The PDK used here is ASAP7 with modified .lib files: the timing, capacitance and power values were changed, while the .lef, .gds and wire RC files are unchanged. All results below are for the modified .lib, and differ from what the original PDK gives.

### src/rtl/crc_pkg.sv
// Shared CRC constants, codeword layout and reference remainder function.
package crc_pkg;

  localparam int unsigned CRC_DATA_W = 4;
  localparam int unsigned CRC_REM_W  = 3;
  localparam int unsigned CRC_CODE_W = CRC_DATA_W + CRC_REM_W;
  localparam logic [CRC_REM_W-1:0] CRC_POLY = 3'b011;

  // Systematic codeword: data in the MSBs, remainder in the LSBs.
  typedef struct packed {
    logic [CRC_DATA_W-1:0] data;
    logic [CRC_REM_W-1:0]  crc;
  } codeword_t;

  // Remainder of {data, zeros} divided by {1'b1, CRC_POLY}; also used by the receive-side checker.
  function automatic logic [CRC_REM_W-1:0] crc_rem(input logic [CRC_DATA_W-1:0] data);
    logic [CRC_REM_W-1:0] r;
    logic                 fb;
    r = '0;
    for (int i = int'(CRC_DATA_W) - 1; i >= 0; i--) begin
      fb = r[CRC_REM_W-1] ^ data[i];
      r  = r << 1;
      if (fb) r = r ^ CRC_POLY;
    end
    return r;
  endfunction

endpackage

### src/rtl/crc_calc.sv
// Combinational GF(2) divider: unrolled bitwise long division of the augmented message.
module crc_calc
  import crc_pkg::*;
#(
  parameter int unsigned BW                 = CRC_DATA_W,
  parameter int unsigned CRC_BW             = CRC_REM_W,
  parameter logic [CRC_BW-1:0] POLY         = CRC_POLY
) (
  input  logic [BW-1:0]     data,
  output logic [CRC_BW-1:0] rem
);

  logic [CRC_BW-1:0] r;
  logic              fb;

  // Shift one message bit in per step; reduce by the generator when the top bit falls out.
  always_comb begin
    r  = '0;
    fb = 1'b0;
    for (int i = int'(BW) - 1; i >= 0; i--) begin
      fb = r[CRC_BW-1] ^ data[i];
      r  = r << 1;
      if (fb) r = r ^ POLY;
    end
    rem = r;
  end

endmodule

### src/rtl/crc_sender.sv
// Transmit-side CRC encoder: registers {in, crc(in)} and crc(in) every cycle.
module crc_sender
  import crc_pkg::*;
#(
  parameter int unsigned BW         = CRC_DATA_W,
  parameter int unsigned CRC_BW     = CRC_REM_W,
  parameter logic [CRC_BW-1:0] POLY = CRC_POLY
) (
  input  logic                 clk,
  input  logic                 rstn,
  input  logic [BW-1:0]        in,
  output logic [BW+CRC_BW-1:0] out,
  output logic [CRC_BW-1:0]    CRC
);

  logic [CRC_BW-1:0] rem_c;

  crc_calc #(
    .BW     (BW),
    .CRC_BW (CRC_BW),
    .POLY   (POLY)
  ) u_crc_calc (
    .data (in),
    .rem  (rem_c)
  );

  // Single pipeline stage; reset clears both outputs immediately.
  always_ff @(posedge clk or negedge rstn) begin
    if (!rstn) begin
      out <= '0;
      CRC <= '0;
    end else begin
      out <= {in, rem_c};
      CRC <= rem_c;
    end
  end

endmodule

### config.mk
export PLATFORM = asap7
export DESIGN_NAME = crc_sender
export DESIGN_NICKNAME = d
export VERILOG_FILES = /design/src/rtl/crc_pkg.sv /design/src/rtl/crc_calc.sv /design/src/rtl/crc_sender.sv
export SDC_FILE = /design/constraint.sdc
export NUM_CORES = 1
export LEC_CHECK = 0
export ABC_AREA = 1
export BUFFER_PORTS_ARGS = -buffer_cell BUFx2_ASAP7_75t_R
export CELL_PAD_IN_SITES_DETAIL_PLACEMENT = 1
export CELL_PAD_IN_SITES_GLOBAL_PLACEMENT = 1
export CORE_MARGIN = 3
export CORE_UTILIZATION = 30
export CORNER = TC
export DETAILED_ROUTE_END_ITERATION = 12
export PLACE_DENSITY_LB_ADDON = 0.3
export REMOVE_ABC_BUFFERS = 1
export SLEW_MARGIN = 30
export SYNTH_ARGS = -nofsm -noshare
export SYNTH_HDL_FRONTEND = slang
export SYNTH_SLANG_ARGS = --single-unit
export TC_NLDM_LIB_FILES = /design/modified/asap7sc7p5t_AO_RVT_TT_nldm_211120.lib /design/modified/asap7sc7p5t_INVBUF_RVT_TT_nldm_220122.lib /design/modified/asap7sc7p5t_OA_RVT_TT_nldm_211120.lib /design/modified/asap7sc7p5t_SIMPLE_RVT_TT_nldm_211120.lib /design/modified/asap7sc7p5t_SEQ_RVT_TT_nldm_220123.lib
### constraint.sdc
# times in ps, capacitances in fF
create_clock -name clk -period 195 [get_ports clk]
set_input_delay 9.75 -clock clk [delete_from_list [all_inputs] [get_ports clk]]
set_output_delay 9.75 -clock clk [all_outputs]
set_load 2 [all_outputs]
### asap7_excerpts/config.mk
# From asap7/config.mk (excerpt)
# A value set with ?= is a default, which the design's own settings replace.
export DONT_USE_CELLS          = *x1p*_ASAP7* *xp*_ASAP7*
export DONT_USE_CELLS          += SDF* ICG*
export IO_PLACER_H             ?= M4
export IO_PLACER_V             ?= M5
export MIN_ROUTING_LAYER       ?= M2
export MIN_CLK_ROUTING_LAYER   ?= M4
export MAX_ROUTING_LAYER       ?= M7
### asap7_excerpts/tech.lef
# From asap7/lef/asap7_tech_1x_201209.lef (excerpt)
LAYER M2
  TYPE ROUTING ;
  DIRECTION HORIZONTAL ;
  WIDTH 0.018 ;
  PITCH 0.045 0.036 ;
END M2
LAYER M3
  TYPE ROUTING ;
  DIRECTION VERTICAL ;
  PITCH 0.036 ;
  WIDTH 0.018 ;
END M3
LAYER M4
  TYPE ROUTING ;
  DIRECTION HORIZONTAL ;
  PITCH 0.048 ;
  WIDTH 0.024 ;
END M4
LAYER M5
  TYPE ROUTING ;
  DIRECTION VERTICAL ;
  PITCH 0.048 ;
  WIDTH 0.024 ;
END M5
LAYER M6
  TYPE ROUTING ;
  DIRECTION HORIZONTAL ;
  PITCH 0.064 ;
  WIDTH 0.032 ;
END M6
LAYER M7
  TYPE ROUTING ;
  DIRECTION VERTICAL ;
  PITCH 0.064 ;
  WIDTH 0.032 ;
  TYPE ROUTING ;
  DIRECTION VERTICAL ;
END M7
# From asap7/lef/asap7sc7p5t_28_R_1x_220121a.lef (excerpt)
SITE asap7sc7p5t
  CLASS CORE ;
  SIZE 0.054 BY 0.270 ;
END asap7sc7p5t
### asap7_excerpts/setRC.tcl
# From asap7/setRC.tcl (excerpt)
# kohm/um and fF/um, for estimates until the routed wires are extracted.
set_layer_rc -layer M2 -resistance 4.62311E-02 -capacitance 1.84542E-01
set_layer_rc -layer M3 -resistance 3.63251E-02 -capacitance 1.53955E-01
set_layer_rc -layer M4 -resistance 2.03083E-02 -capacitance 1.89434E-01
set_layer_rc -layer M5 -resistance 1.93005E-02 -capacitance 1.71593E-01
set_layer_rc -layer M6 -resistance 1.18619E-02 -capacitance 1.76146E-01
set_layer_rc -layer M7 -resistance 1.25311E-02 -capacitance 1.47030E-01
set_wire_rc -signal -resistance 3.23151E-02 -capacitance 1.73323E-01
set_wire_rc -clock -resistance 5.13971E-02 -capacitance 1.44549E-01
### asap7_excerpts/modified/cells.lib
/* modified .lib: these are not the original PDK's values */
/* An excerpt, not the whole library; the values are the modified ones that the flow read. It holds,
   for a selection of cell families, the type with the most instances after synthesis (run 1). Some
   cells of the worst setup path after synthesis (run 1) are included. Delay tables are given for
   some arcs of that path, cut to the rows and columns near its slews and loads. The other tables
   are samples, cut to their first index points. All files have the units and conditions of the
   first. Everything else is left out. */
/* /design/modified/asap7sc7p5t_AO_RVT_TT_nldm_211120.lib (modified) */
library (asap7sc7p5t_AO_RVT_TT_nldm_211120) {
  delay_model : table_lookup;
  capacitive_load_unit (1,ff);
  leakage_power_unit : "1pW";
  time_unit : "1ps";
  voltage_unit : "1V";
  nom_voltage : 0.7;
  lu_table_template (delay_template_7x7_x1) {
    variable_1 : input_net_transition;
    variable_2 : total_output_net_capacitance;
  }
  cell (AOI21x1_ASAP7_75t_R) {
    area : 0.11664;
    leakage_power () {
      value : 154.89;
    }
    pin (Y) {
      direction : output;
      function : "(!A1 * !B) + (!A2 * !B)";
      timing () {
        related_pin : "A1";
        timing_sense : negative_unate;
        timing_type : combinational;
        cell_rise (delay_template_7x7_x1) {
          index_1 ("5, 10");
          index_2 ("0.36, 0.72");
          values ( \
            "6.33247, 7.51672", \
            "7.29906, 8.47208" \
          );
        }
      }
    }
    pin (A1) {
      direction : input;
      capacitance : 1.26827;
    }
    pin (A2) {
      direction : input;
      capacitance : 1.09815;
    }
    pin (B) {
      direction : input;
      capacitance : 1.29318;
    }
  }
}
/* /design/modified/asap7sc7p5t_INVBUF_RVT_TT_nldm_220122.lib (modified) */
library (asap7sc7p5t_INVBUF_RVT_TT_nldm_211120) {
  lu_table_template (delay_template_7x7_x1) {
    variable_1 : input_net_transition;
    variable_2 : total_output_net_capacitance;
  }
  power_lut_template (power_template_7x7_x1) {
    variable_1 : input_transition_time;
    variable_2 : total_output_net_capacitance;
  }
  cell (BUFx2_ASAP7_75t_R) {
    area : 0.0729;
    leakage_power () {
      value : 158.254;
    }
    pin (Y) {
      direction : output;
      function : "A";
      timing () {
        related_pin : "A";
        timing_sense : positive_unate;
        timing_type : combinational;
        cell_rise (delay_template_7x7_x1) {
          index_1 ("10, 20");
          index_2 ("1.44, 2.88");
          values ( \
            "19.317, 22.6678", \
            "22.6519, 26.0253" \
          );
        }
      }
    }
    pin (A) {
      direction : input;
      capacitance : 0.523593;
    }
  }
  cell (INVx1_ASAP7_75t_R) {
    area : 0.04374;
    leakage_power () {
      value : 87.9931;
    }
    pin (Y) {
      direction : output;
      function : "!A";
      timing () {
        related_pin : "A";
        timing_sense : negative_unate;
        timing_type : combinational;
        cell_rise (delay_template_7x7_x1) {
          index_1 ("10, 20");
          index_2 ("0.72, 1.44, 2.88");
          values ( \
            "6.43753, 8.59577, 12.8115", \
            "8.57897, 11.2988, 15.6618" \
          );
        }
      }
      internal_power () {
        related_pin : "A";
        rise_power (power_template_7x7_x1) {
          index_1 ("5, 10, 20");
          index_2 ("0.72, 1.44");
          values ( \
            "0.096045, 0.098558", \
            "0.0918272, 0.094198", \
            "0.0903483, 0.091847" \
          );
        }
      }
    }
    pin (A) {
      direction : input;
      capacitance : 0.52074;
    }
  }
}
/* /design/modified/asap7sc7p5t_OA_RVT_TT_nldm_211120.lib (modified) */
library (asap7sc7p5t_OA_RVT_TT_nldm_211120) {
  lu_table_template (delay_template_7x7_x1) {
    variable_1 : input_net_transition;
    variable_2 : total_output_net_capacitance;
  }
  cell (OAI21x1_ASAP7_75t_R) {
    area : 0.11664;
    leakage_power () {
      value : 226.938;
    }
    pin (Y) {
      direction : output;
      function : "(!A1 * !A2) + (!B)";
      timing () {
        related_pin : "A1";
        timing_sense : negative_unate;
        timing_type : combinational;
        cell_rise (delay_template_7x7_x1) {
          index_1 ("5, 10");
          index_2 ("0.72, 1.44");
          values ( \
            "7.85202, 10.0179", \
            "9.00494, 11.1925" \
          );
        }
      }
    }
    pin (A1) {
      direction : input;
      capacitance : 1.0679;
    }
    pin (A2) {
      direction : input;
      capacitance : 0.914397;
    }
    pin (B) {
      direction : input;
      capacitance : 1.20066;
    }
  }
}
/* /design/modified/asap7sc7p5t_SIMPLE_RVT_TT_nldm_211120.lib (modified) */
library (asap7sc7p5t_SIMPLE_RVT_TT_nldm_211120) {
  lu_table_template (delay_template_7x7_x1) {
    variable_1 : input_net_transition;
    variable_2 : total_output_net_capacitance;
  }
  power_lut_template (power_template_7x7_x1) {
    variable_1 : input_transition_time;
    variable_2 : total_output_net_capacitance;
  }
  cell (NAND2x1_ASAP7_75t_R) {
    area : 0.08748;
    leakage_power () {
      value : 140.503;
    }
    pin (Y) {
      direction : output;
      function : "(!A) + (!B)";
      timing () {
        related_pin : "A";
        timing_sense : negative_unate;
        timing_type : combinational;
        cell_rise (delay_template_7x7_x1) {
          index_1 ("5, 10");
          index_2 ("0.72, 1.44");
          values ( \
            "9.75447, 12.5408", \
            "11.3669, 14.2448" \
          );
        }
      }
    }
    pin (A) {
      direction : input;
      capacitance : 0.92087;
    }
    pin (B) {
      direction : input;
      capacitance : 0.921008;
    }
  }
  cell (NOR2x1_ASAP7_75t_R) {
    area : 0.08748;
    leakage_power () {
      value : 89.4485;
    }
    pin (Y) {
      direction : output;
      function : "(!A * !B)";
      timing () {
        related_pin : "A";
        timing_sense : negative_unate;
        timing_type : combinational;
        cell_rise (delay_template_7x7_x1) {
          index_1 ("5, 10, 20");
          index_2 ("0.72, 1.44, 2.88");
          values ( \
            "6.36236, 8.28569, 12.0747", \
            "7.39311, 9.33163, 13.1403", \
            "9.02966, 11.1867, 15.0158" \
          );
        }
      }
      internal_power () {
        related_pin : "B";
        rise_power (power_template_7x7_x1) {
          index_1 ("5, 10");
          index_2 ("0.72, 1.44");
          values ( \
            "0.130006, 0.132554", \
            "0.125884, 0.129805" \
          );
        }
      }
    }
    pin (A) {
      direction : input;
      capacitance : 1.11151;
    }
    pin (B) {
      direction : input;
      capacitance : 1.12907;
    }
  }
  cell (TIEHIx1_ASAP7_75t_R) {
    area : 0.04374;
    leakage_power () {
      value : 0.973285;
    }
    pin (H) {
      direction : output;
      function : "1";
    }
  }
  cell (XNOR2x2_ASAP7_75t_R) {
    area : 0.16038;
    leakage_power () {
      value : 281.479;
    }
    pin (Y) {
      direction : output;
      function : "(A * B) + (!A * !B)";
      timing () {
        related_pin : "A";
        timing_sense : positive_unate;
        timing_type : combinational;
        when : "B";
        cell_rise (delay_template_7x7_x1) {
          index_1 ("5, 10");
          index_2 ("1.44, 2.88");
          values ( \
            "16.9815, 19.8474", \
            "17.8769, 20.7424" \
          );
        }
      }
    }
    pin (A) {
      direction : input;
      capacitance : 0.894843;
    }
    pin (B) {
      direction : input;
      capacitance : 0.86512;
    }
  }
}
/* /design/modified/asap7sc7p5t_SEQ_RVT_TT_nldm_220123.lib (modified) */
library (asap7sc7p5t_SEQ_RVT_TT_nldm_220123) {
  lu_table_template (delay_template_7x7) {
    variable_1 : input_net_transition;
    variable_2 : total_output_net_capacitance;
  }
  power_lut_template (passive_power_template_7x1) {
    variable_1 : input_transition_time;
  }
  cell (DFFASRHQNx1_ASAP7_75t_R) {
    area : 0.37908;
    leakage_power () {
      value : 372.236;
    }
    pin (QN) {
      direction : output;
      function : "IQN";
      timing () {
        related_pin : "CLK";
        timing_sense : non_unate;
        timing_type : rising_edge;
        cell_fall (delay_template_7x7) {
          index_1 ("5, 10");
          index_2 ("0.72, 1.44");
          values ( \
            "38.7141, 43.0184", \
            "39.9806, 44.2948" \
          );
        }
      }
    }
    pin (CLK) {
      direction : input;
      capacitance : 0.467528;
      internal_power () {
        when : "(!D * !RESETN * !SETN * !QN)";
        rise_power (passive_power_template_7x1) {
          index_1 ("5, 10, 20");
          values ( \
            "0.18691, 0.184876, 0.18146" \
          );
        }
      }
    }
    pin (D) {
      direction : input;
      capacitance : 0.567296;
    }
    pin (RESETN) {
      direction : input;
      capacitance : 0.747188;
    }
    pin (SETN) {
      direction : input;
      capacitance : 1.09024;
    }
    ff (IQN,IQNN) {
      clear : "!SETN";
      clocked_on : "CLK";
      next_state : "!D";
      preset : "!RESETN";
    }
  }
}
The following results are with the modified .lib, not the original.
Use of the excerpt's cells after synthesis (run 1)
Instances and area
  INVx1: count 11, area of all instances 0.481 um^2
  DFFASRHQNx1: count 7, area of all instances 2.654 um^2
  NOR2x1: count 4, area of all instances 0.350 um^2
  BUFx2: count 3, area of all instances 0.219 um^2
  XNOR2x2: count 2, area of all instances 0.321 um^2
  NAND2x1: count 2, area of all instances 0.175 um^2
  AOI21x1: count 1, area of all instances 0.117 um^2
  OAI21x1: count 1, area of all instances 0.117 um^2
  TIEHIx1: count 1, area of all instances 0.044 um^2
  other types (4): count 4, area of all instances 0.642 um^2
  total: count 36, area of all instances 5.118 um^2

Worst setup path after synthesis (run 1), arc by arc
No wires, ideal clock.
Start of the path
  path kind: flip-flop to output port
  clock arrival at the launching flip-flop: 0.0 ps
Arcs
  DFFASRHQNx1: pins CLK->QN, edge in and out rise->fall, input slew 0.0 ps, fanout 1, load capacitance 0.52 fF, arc delay 36.3 ps
  INVx1: pins A->Y, edge in and out fall->rise, input slew 14.3 ps, fanout 2, load capacitance 2.52 fF, arc delay 13.0 ps
  BUFx2: pins A->Y, edge in and out rise->rise, input slew 18.7 ps, fanout 1, load capacitance 2.00 fF, arc delay 23.5 ps
At the end point
  arrival: 72.8 ps
  required time: 185.2 ps
  setup slack: 112.5 ps

The following results are with the modified .lib, not the original.
==> impl_metrics.yaml, run 1 <==
power_and_ir_drop:
  power_density_nw_per_um2: 11300
  power.combinational.fraction_pct: 33.5
  switching_power_uw: 36.1
  power.share.sequential_pct: 31.3
  post-layout-total-power_uw: 90.1
  clock_power_share_pct: 35.2
  design_internal_power_uw: 54.0
  netSwitchingFraction_pct: 40.0
  vdd.ir_drop.worst_mv: 2.74
  p_leak_nw: 5.67
cells_and_area:
  syn2layout_area_growth_pct: 55.3
  final_core_utilization_pct: 51.2
  fillers: 132
  design.final.nets: 73
  layout-drive-gt1-share_pct: 47.0
  number_of_antenna_repair_diodes: 0
die:
  io_pins: 16
  die_height_um: 10.1
  initial_util_pct: 33.0
  floorplan.die_area_um2: 103
  die_width_um: 10.1
  core.rowCount: 14
  placeableCoreArea_um2: 15.5
global_routing:
  grt_first_pass_wirelength_um: 179
  first_global_vias: 390
  grt_overflow: 0
  largest_net_degree_at_the_start_of_global_routing: 8
  globalRouteTotalUtil_pct: 1.54
setup_path:
  timing.critical_path.to_type: "output port"
  worst-setup-path-type: "flip-flop to output port"
  slowest_delay_ps: 42
  worst_setup_path_startpoint: "out[2]"
  crit_chain: "INVx1 -> BUFx2"
  timing.critical_path.arrival_ps: 112
  worst_setup_path_start_kind: "flip-flop"
  crit_required_ps: 185
  timing.critical_path.fanout_max: 2
  crit_path_top_delay_cell: "DFFASRHQNx1_ASAP7_75t_R"
hold_path:
  holdCritStartpoint: "in[2]"
  hold_path.class: "primary input to flip-flop"
  worst_hold_path.num_cells: 2
cts:
  sink_count: 7
  cts_root_buffer: "BUFx2_ASAP7_75t_R"
  cts.path.max_buffers: 2
  cts_tree: "done"
  cts_setup_buffers: 0
  htree_num_levels: 1
  clkTransAtPathRegs_ps: 16
  cts_inserted_buffers: 3
placed_design:
  gp_routability_congestion: 0.453
  dpl_wire_length_um: 105
  port_buffers: 15
logic_synthesis:
  synth-seq-cells: 7
  netlist_area_um2: 5.12
  netlist-cell-type-count: 13
  sequential_area_share_after_synthesis_pct: 51.9
  synthCells: 36
  postSynthAreaPerCell_um2: 0.142
  synth-warning-count: 1
sta:
  setup_viol: 0
  fin_setup_tns_ps: 0
  final_count_of_hold_timing_violations: 0
  timing_worst_slew_pin_value_ps: 31.0
  timing.final.crit_share_pct: 62.7
  grt_setup_unrepaired: "no"
  timing.fmax_ghz: 8.18
  final-max-slew-violation-count: 0
  fin_hold_ws_ps: 2.79
  final_critical_delay_including_setup_and_external_delays_ps: 122
  max_slew_margin_pct: 90.3
drt:
  routedWlPerCell_um: 1.26
  firstDrtPassIters: 2
  drt.antenna.violating_nets: 0
  routed-via-count: 349
  topRoutingLayerUsed: "M5"
  drt_iter0_markers: 2
  m2_length_um: 33
  detail_route.wirelength_um: 118
  drc: 0
  m3RoutedLength_um: 50
  avgViaCountPerCell: 3.71
  m4_wirelength_um: 18
status:
  run_status: "finished clean"
run:
  drv_cap: 0
synth_stat cells (all sizes together):
cell | count | area [um2]
AOI21 | 1 | 0.117
BUF | 3 | 0.219
DFFASRHQN | 7 | 2.65
INV | 11 | 0.481
NAND2 | 2 | 0.175
NOR2 | 5 | 0.496
NOR3 | 1 | 0.160
OAI21 | 1 | 0.117
TIEHI | 1 | 0.0437
XNOR2 | 2 | 0.321
XOR2 | 2 | 0.335
cell families after synthesis:
family                    share of synthesized area [%]
xor gates and xnor gates                           12.8
other                                             0.855
DFF                                                51.9
and+or+nand+nor                                    16.2
AOI/OAI and AO/OA                                  4.56
buffers and inverters                              13.7
through the flow:
stage | instance area (um2) | worst slack [ps] | instances
5_1_grt | 7.95 | 68.0 | 94
2_1_floorplan | 5.16 | 116 | 39
6_report | 7.95 | 72.8 | 94
3_3_place_gp | 7.07 | 82.5 | 82
4_1_cts | 7.95 | 71.2 | 94
3_5_place_dp | 7.07 | 81.8 | 82
routing by layer:
metal	vias up	global-route usage [%]
M7	-	0
M4	14	1.12
M6	0	0
M3	21	2.77
M2	168	2.05
M1	146	-
M5	0	1.82
area by class of cell:
type	instances	area, um2	share of cell area (%)
Tap cell	28	0.816	10.3
Multi-Input combinational cell	14	1.72	21.7
Clock inverter	1	0.0729	0.917
Inverter	11	0.481	6.06
Clock buffer	3	0.219	2.75
Tie cell	7	0.306	3.85
Timing Repair Buffer	23	1.68	21.1
Sequential cell	7	2.65	33.4
flip-flops by register name, indices dropped and copies added (netlist names):
register and flops:
out 5, CRC 2
power by group through the flow:
stage / Sequential (mW) / Clock (mW) / Combinational, mW
6_report: 0.0282 / 0.0317 / 0.0302
5_1_grt: 0.0283 / 0.0336 / 0.0326
4_1_cts: 0.0282 / 0.0323 / 0.0310
3_5_place_dp: 0.0288 / 0 / 0.0286
3_3_place_gp: 0.0286 / 0 / 0.0283
2_1_floorplan: 0.0285 / 0 / 0.0162
worst paths after layout:
check | endpoint | slack [ps]
worst max-delay path | CRC[2] | 73
worst min-delay path | out[5] | 3
min in group asynchronous | out[5] | 5
max in group asynchronous | out[6] | 177
critical path: cells and delay by family (launching register included):
family	cells	cell delay, ps
buffers and inverters	2	32
DFF	1	42
layout by cell type, fill, tap and decap left out, drive strengths merged:
cell type	count
AOI21	1
BUF	26
DFFASRHQN	7
INV	12
NAND2	2
NOR2	5
NOR3	1
OAI21	1
TIEHI	7
XNOR2	2
XOR2	2
repair_timing:
item / CTS / global route
gates resized for setup: 0 / 0
hold buffers: 8 / 0
endpoints found under the hold margin: 12 / 0
(Power assumes the default switching activity.)
==> run 2, diff against run 1 <==
clock period = 120 ps   (was 195 ps; I/O delays follow)
The following results are with the modified .lib, not the original.
==> impl_metrics.yaml, run 2 (synthesis gave the netlist of run 1 again) <==
die:
  floorplan.die_area_um2: 103
  core.rowCount: 14
  die_height_um: 10.1
  initial_util_pct: 33.0
  die_width_um: 10.1
  io_pins: 16
  placeableCoreArea_um2: 15.5
drt:
  avgViaCountPerCell: 3.69
  m3RoutedLength_um: 55
  m2_length_um: 33
  m4_wirelength_um: 19
  firstDrtPassIters: 2
  drc: 0
  topRoutingLayerUsed: "M5"
  routed-via-count: 354
  routedWlPerCell_um: 1.30
  drt.antenna.violating_nets: 0
  detail_route.wirelength_um: 125
  drt_iter0_markers: 11
sta:
  timing_worst_slew_pin_value_ps: 31.7
  final_critical_delay_including_setup_and_external_delays_ps: 115
  grt_setup_unrepaired: "yes"
  timing.final.crit_share_pct: 96.2
  timing.fmax_ghz: 8.66
  fin_setup_tns_ps: 0
  fin_hold_ws_ps: 2.59
  setup_viol: 0
  final_count_of_hold_timing_violations: 0
  final.setup.worst_slack_ps: 4.50
  max_slew_margin_pct: 90.1
  final-max-slew-violation-count: 0
setup_path:
  timing.critical_path.to_type: "output port"
  critical_path_buf_inv_count: 2
  crit_path_top_delay_cell: "DFFASRHQNx1_ASAP7_75t_R"
  crit_chain: "INVx1 -> BUFx2"
  timing.critical_path.fanout_max: 2
  crit_required_ps: 114
  worst-setup-path-type: "flip-flop to output port"
  timing.critical_path.arrival_ps: 110
  worst_setup_path_start_kind: "flip-flop"
  slowest_delay_ps: 41
  cp_top_family: "flip-flops"
cells_and_area:
  mostFrequentLayoutCell: "BUFx2_ASAP7_75t_R"
  syn2layout_area_growth_pct: 58.4
  max_flop_register: "out"
  number_of_antenna_repair_diodes: 0
  reg_top3: "out (5), CRC (2)"
  largest_register_ff_count: 5
  layout.cells.most_common_list: "26 x BUFx2_ASAP7_75t_R, 11 x INVx1_ASAP7_75t_R, 7 x DFFASRHQNx1_ASAP7_75t_R, 7 x TIEHIx1_ASAP7_75t_R, 4 x NOR2x1_ASAP7_75t_R"
  layout-drive-gt1-share_pct: 48.5
  design.final.nets: 75
power_and_ir_drop:
  power_density_nw_per_um2: 17700
  post-layout-total-power_uw: 144
  vdd.ir_drop.worst_mv: 4.25
  p_leak_nw: 5.87
global_routing:
  grt_first_pass_wirelength_um: 189
  largest_net_degree_at_the_start_of_global_routing: 8
  globalRouteTotalUtil_pct: 1.62
  first_global_vias: 410
  grt_overflow: 0
cts:
  cts_inserted_buffers: 3
  sink_count: 7
  htree_num_levels: 1
  clkTransAtPathRegs_ps: 15
  cts.path.max_buffers: 2
  cts_tree: "done"
  cts_root_buffer: "BUFx2_ASAP7_75t_R"
placed_design:
  dp_worst_setup_slack_ps: 10.2
  dpl_wire_length_um: 106
  port_buffers: 15
  gp_routability_congestion: 0.453
hold_path:
  hold_path.class: "primary input to asynchronous set/reset pin"
status:
  run_status: "finished clean"
run:
  drv_cap: 0
## run 2: cell types whose count changed in the layout (fill, tap and decap cells not counted), sizes merged
| cell | before | now |
|---|---|---|
| BUF | 26 | 28 |
## run 2: per-layer routing
metal | GRT usage, % | vias up
M2 | 2.12 | 165
M4 | 0.921 | 14
M6 | 0 | 0
M7 | 0 | -
M5 | 2.06 | 0
M1 | - | 150
M3 | 3.04 | 25
## run 2: area by class of cell
| cell class | instances | area, um2 |
|---|---|---|
| inverter | 11 | 0.496 |
| timing repair buffer | 25 | 1.85 |
| sequential | 7 | 2.65 |
| clock inverter | 1 | 0.0437 |
| tie | 7 | 0.306 |
| multi-input combinational | 14 | 1.72 |
| clock buffer | 3 | 0.219 |
| tap | 28 | 0.816 |
| fill | 135 | 7.41 |
## run 2: through the flow
step | utilization, % | std cells | instance area (um2)
4_1_cts | 52.0 | 96 | 8.06
5_1_grt | 52.3 | 96 | 8.11
6_report | 52.3 | 96 | 8.11
3_5_place_dp | 45.6 | 82 | 7.07
2_1_floorplan | - | 39 | 5.16
3_3_place_gp | 45.6 | 82 | 7.07
## run 2: path summary, 6_finish.rpt
path / startpoint / endpoint / slack [ps] / cells past startpoint
setup / recovery: CRC[1] / CRC[1] / 5 / 2
hold / removal: rstn / out[3] / 3 / 3
max in group asynchronous: rstn / out[4] / 105 / 3
min in group clk: in[0] / CRC[0] / 12 / 4
## run 2: power by group
part / internal, mW / total (mW) / switching, mW
combinational: 0.0206 / 0.0504 / 0.0298
clock: 0.0230 / 0.0473 / 0.0244
sequential: 0.0443 / 0.0460 / 0.00173
total: 0.0878 / 0.144 / 0.0559
## run 2: timing repair
item                                    in CTS  in global routing
endpoints found under the setup margin       0                  6
endpoints found under the hold margin       12                  0
setup buffers                                0                  0
resized for setup                            0                  3
hold buffers                                10                  0
==> run 3, diff against run 2 <==
CORE_AREA = 3 3 7.1 7.3   (was not set)
CORE_MARGIN = not set   (was 3)
CORE_UTILIZATION = not set   (was 30)
DIE_AREA = 0 0 10.1 10.3   (was not set)
SYNTH_HIERARCHICAL = 1   (was not set)
SYNTH_MINIMUM_KEEP_SIZE = 0   (was not set)
The following results are with the modified .lib, not the original.
==> impl_metrics.yaml, run 3 <==
sta:
  timing.final.crit_share_pct: 97.3
  grt_setup_unrepaired: "yes"
  final.setup.worst_slack_ps: 3.23
  timing.fmax_ghz: 8.56
  max_slew_margin_pct: 90.2
  timing_worst_slew_pin_value_ps: 31.5
  final-max-slew-violation-count: 0
  setup_viol: 0
  fin_setup_tns_ps: 0
  fin_hold_ws_ps: 0.662
  final_count_of_hold_timing_violations: 0
  final_critical_delay_including_setup_and_external_delays_ps: 117
cells_and_area:
  design.final.nets: 62
  fillers: 120
  max_flop_register: "out"
  largest_register_ff_count: 5
  layout-drive-gt1-share_pct: 70.9
  layout.cells.most_common_list: "18 x BUFx2_ASAP7_75t_R, 8 x INVx3_ASAP7_75t_R, 7 x DFFASRHQNx1_ASAP7_75t_R, 7 x TIEHIx1_ASAP7_75t_R, 6 x BUFx3_ASAP7_75t_R"
  reg_top3: "out (5), CRC (2)"
  syn2layout_area_growth_pct: 77.1
  number_of_antenna_repair_diodes: 0
  mostFrequentLayoutCell: "BUFx2_ASAP7_75t_R"
  final_core_utilization_pct: 46.8
logic_synthesis:
  netlist_area_um2: 4.33
  synth-seq-cells: 7
  netlist-cell-type-count: 6
  dominant_combinational_cell_family_by_area_after_synthesis: "XOR/XNOR gates"
  yosys.area_share.adder_pct: 0
  synthDominantCellAreaShare_pct: 61.3
  post_synth_and_or_nand_nor_area_fraction_pct: 0
  synth_xor_area_share_pct: 19.2
  sequential_area_share_after_synthesis_pct: 61.3
  synth.cells.most_frequent: "7 x DFFASRHQNx1_ASAP7_75t_R, 7 x INVx3_ASAP7_75t_R, 4 x BUFx2_ASAP7_75t_R"
  synth-main-ff-cell: "DFFASRHQNx1_ASAP7_75t_R"
  synthCells: 24
  synth_compound_gate_area_share_pct: 0
  postSynthAreaPerCell_um2: 0.180
  synth_area_leader_cell: "DFFASRHQNx1_ASAP7_75t_R"
  synth_area_leaders: "DFFASRHQNx1_ASAP7_75t_R 61%, INVx3_ASAP7_75t_R 12%, XOR2x2_ASAP7_75t_R 11%, XOR2x1_ASAP7_75t_R 8.1%, BUFx2_ASAP7_75t_R 6.7%"
  async_reset_ff_share_pct: 100
  synth-warning-count: 33
setup_path:
  crit_required_ps: 114
  crit_path_top_delay_cell: "DFFASRHQNx1_ASAP7_75t_R"
  slowest_delay_ps: 47
  critical_path_buf_inv_count: 2
  worst_setup_path_startpoint: "CRC[1]"
  timing.critical_path.to_type: "output port"
  crit_chain: "INVx3 -> BUFx3"
  timing.critical_path.fanout_max: 2
  timing.critical_path.arrival_ps: 111
  worst-setup-path-type: "flip-flop to output port"
  cp_top_family: "flip-flops"
  worst_setup_path_start_kind: "flip-flop"
drt:
  m4_wirelength_um: 26
  m2_length_um: 30
  routedWlPerCell_um: 1.18
  drt_iter0_markers: 1
  routed-via-count: 282
  m3RoutedLength_um: 33
  drt.antenna.violating_nets: 0
  avgViaCountPerCell: 3.32
  drc: 0
  firstDrtPassIters: 4
  detail_route.wirelength_um: 100
cts:
  cts_tree: "done"
  cts_root_buffer: "BUFx2_ASAP7_75t_R"
  htree_num_levels: 1
  cts_inserted_buffers: 3
  cts.path.max_buffers: 2
  clkTransAtPathRegs_ps: 17
  cts_setup_buffers: 0
  sink_count: 7
placed_design:
  dp_worst_setup_slack_ps: 30.9
  port_buffers: 15
  gp_routability_congestion: 0.431
  dpl_wire_length_um: 91.7
die:
  placeableCoreArea_um2: 16.4
  initial_util_pct: 26.4
  core.rowCount: 15
  die_width_um: 10.1
  die_height_um: 10.3
  floorplan.die_area_um2: 104
  io_pins: 16
power_and_ir_drop:
  clock_power_share_pct: 33.8
  p_leak_nw: 6.48
  design_internal_power_uw: 98.2
  power_density_nw_per_um2: 20000
  netSwitchingFraction_pct: 36.1
  switching_power_uw: 55.5
  power.share.sequential_pct: 31.9
  vdd.ir_drop.worst_mv: 4.68
  power.combinational.fraction_pct: 34.3
global_routing:
  largest_net_degree_at_the_start_of_global_routing: 8
  globalRouteTotalUtil_pct: 1.23
  grt_overflow: 0
  first_global_vias: 310
  grt_first_pass_wirelength_um: 145
hold_path:
  hold_path.class: "primary input to asynchronous set/reset pin"
status:
  run_status: "finished clean"
run:
  drv_cap: 0
[run 3: changes by cell type after synthesis]
cell                 before  now
INVx3_ASAP7_75t_R         0    7
XOR2x1_ASAP7_75t_R        1    2
XOR2x2_ASAP7_75t_R        1    3
NOR2x2_ASAP7_75t_R        1    0
NAND2x1_ASAP7_75t_R       2    0
NOR3x1_ASAP7_75t_R        1    0
NOR2x1_ASAP7_75t_R        4    0
BUFx2_ASAP7_75t_R         3    4
AOI21x1_ASAP7_75t_R       1    0
OAI21x1_ASAP7_75t_R       1    0
XNOR2x2_ASAP7_75t_R       2    0
INVx1_ASAP7_75t_R        11    0
[run 3: through the flow]
stage,total power [mW],cell area [um2],instances
final,0.154,7.67,85
after global routing,0.161,7.67,85
after CTS,0.147,7.33,85
after detailed placement,0.0889,6.27,71
after global placement,0.0884,6.27,71
after floorplan,0.0691,4.30,26
[run 3: final cells by class]
cell class	instances	area, um2	share of cell area (%)
Clock buffer	3	0.219	2.85
Timing Repair Buffer	25	2.20	28.7
Multi-Input combinational cell	5	0.831	10.8
Tap cell	30	0.875	11.4
Sequential cell	7	2.65	34.6
Clock inverter	1	0.0729	0.951
Inverter	7	0.510	6.65
Tie cell	7	0.306	3.99
[run 3: metal layers]
layer | vias up | share of wire (%) | track usage, %
M2 | 143 | 30 | 1.85
M4 | 9 | 26 | 1.53
M3 | 19 | 33 | 1.33
M5 | 0 | 10 | 1.75
M1 | 111 | - | -
M7 | - | 0 | 0
M6 | 0 | 0 | 0
[run 3: kinds of logic (layout without fill, tap and decap cells)]
group | count (synthesis) | in the layout
buffers and inverters | 11 | 36
other | 1 | 7
XOR/XNOR | 5 | 5
flip-flops | 7 | 7
[run 3: worst min-delay path, delay by kind of cell]
| family | cells | cell delay, ps |
|---|---|---|
| buffers and inverters | 3 | 55 |
[run 3: timing repair]
action | CTS | global route
resized for setup | 3 | 15
endpoints found under the setup margin | 4 | 9
hold endpoints to repair | 14 | 0
hold buffers | 10 | 0
[run 3: power by group through the flow]
stage	clock (mW)	combinational (mW)	sequential (mW)
floorplan	0	0.0194	0.0497
global placement	0	0.0385	0.0499
detailed placement	0	0.0388	0.0501
CTS	0.0530	0.0448	0.0492
global route	0.0557	0.0563	0.0492
finish	0.0520	0.0527	0.0490
[run 3: path summary, 6_finish.rpt]
kind / end / slack [ps] / depth (start not counted)
worst min-delay path: out[6] / 0.7 / 3
min in group clk: out[4] / 11 / 3
max in group asynchronous: CRC[1] / 106 / 3
worst max-delay path: out[1] / 3 / 2
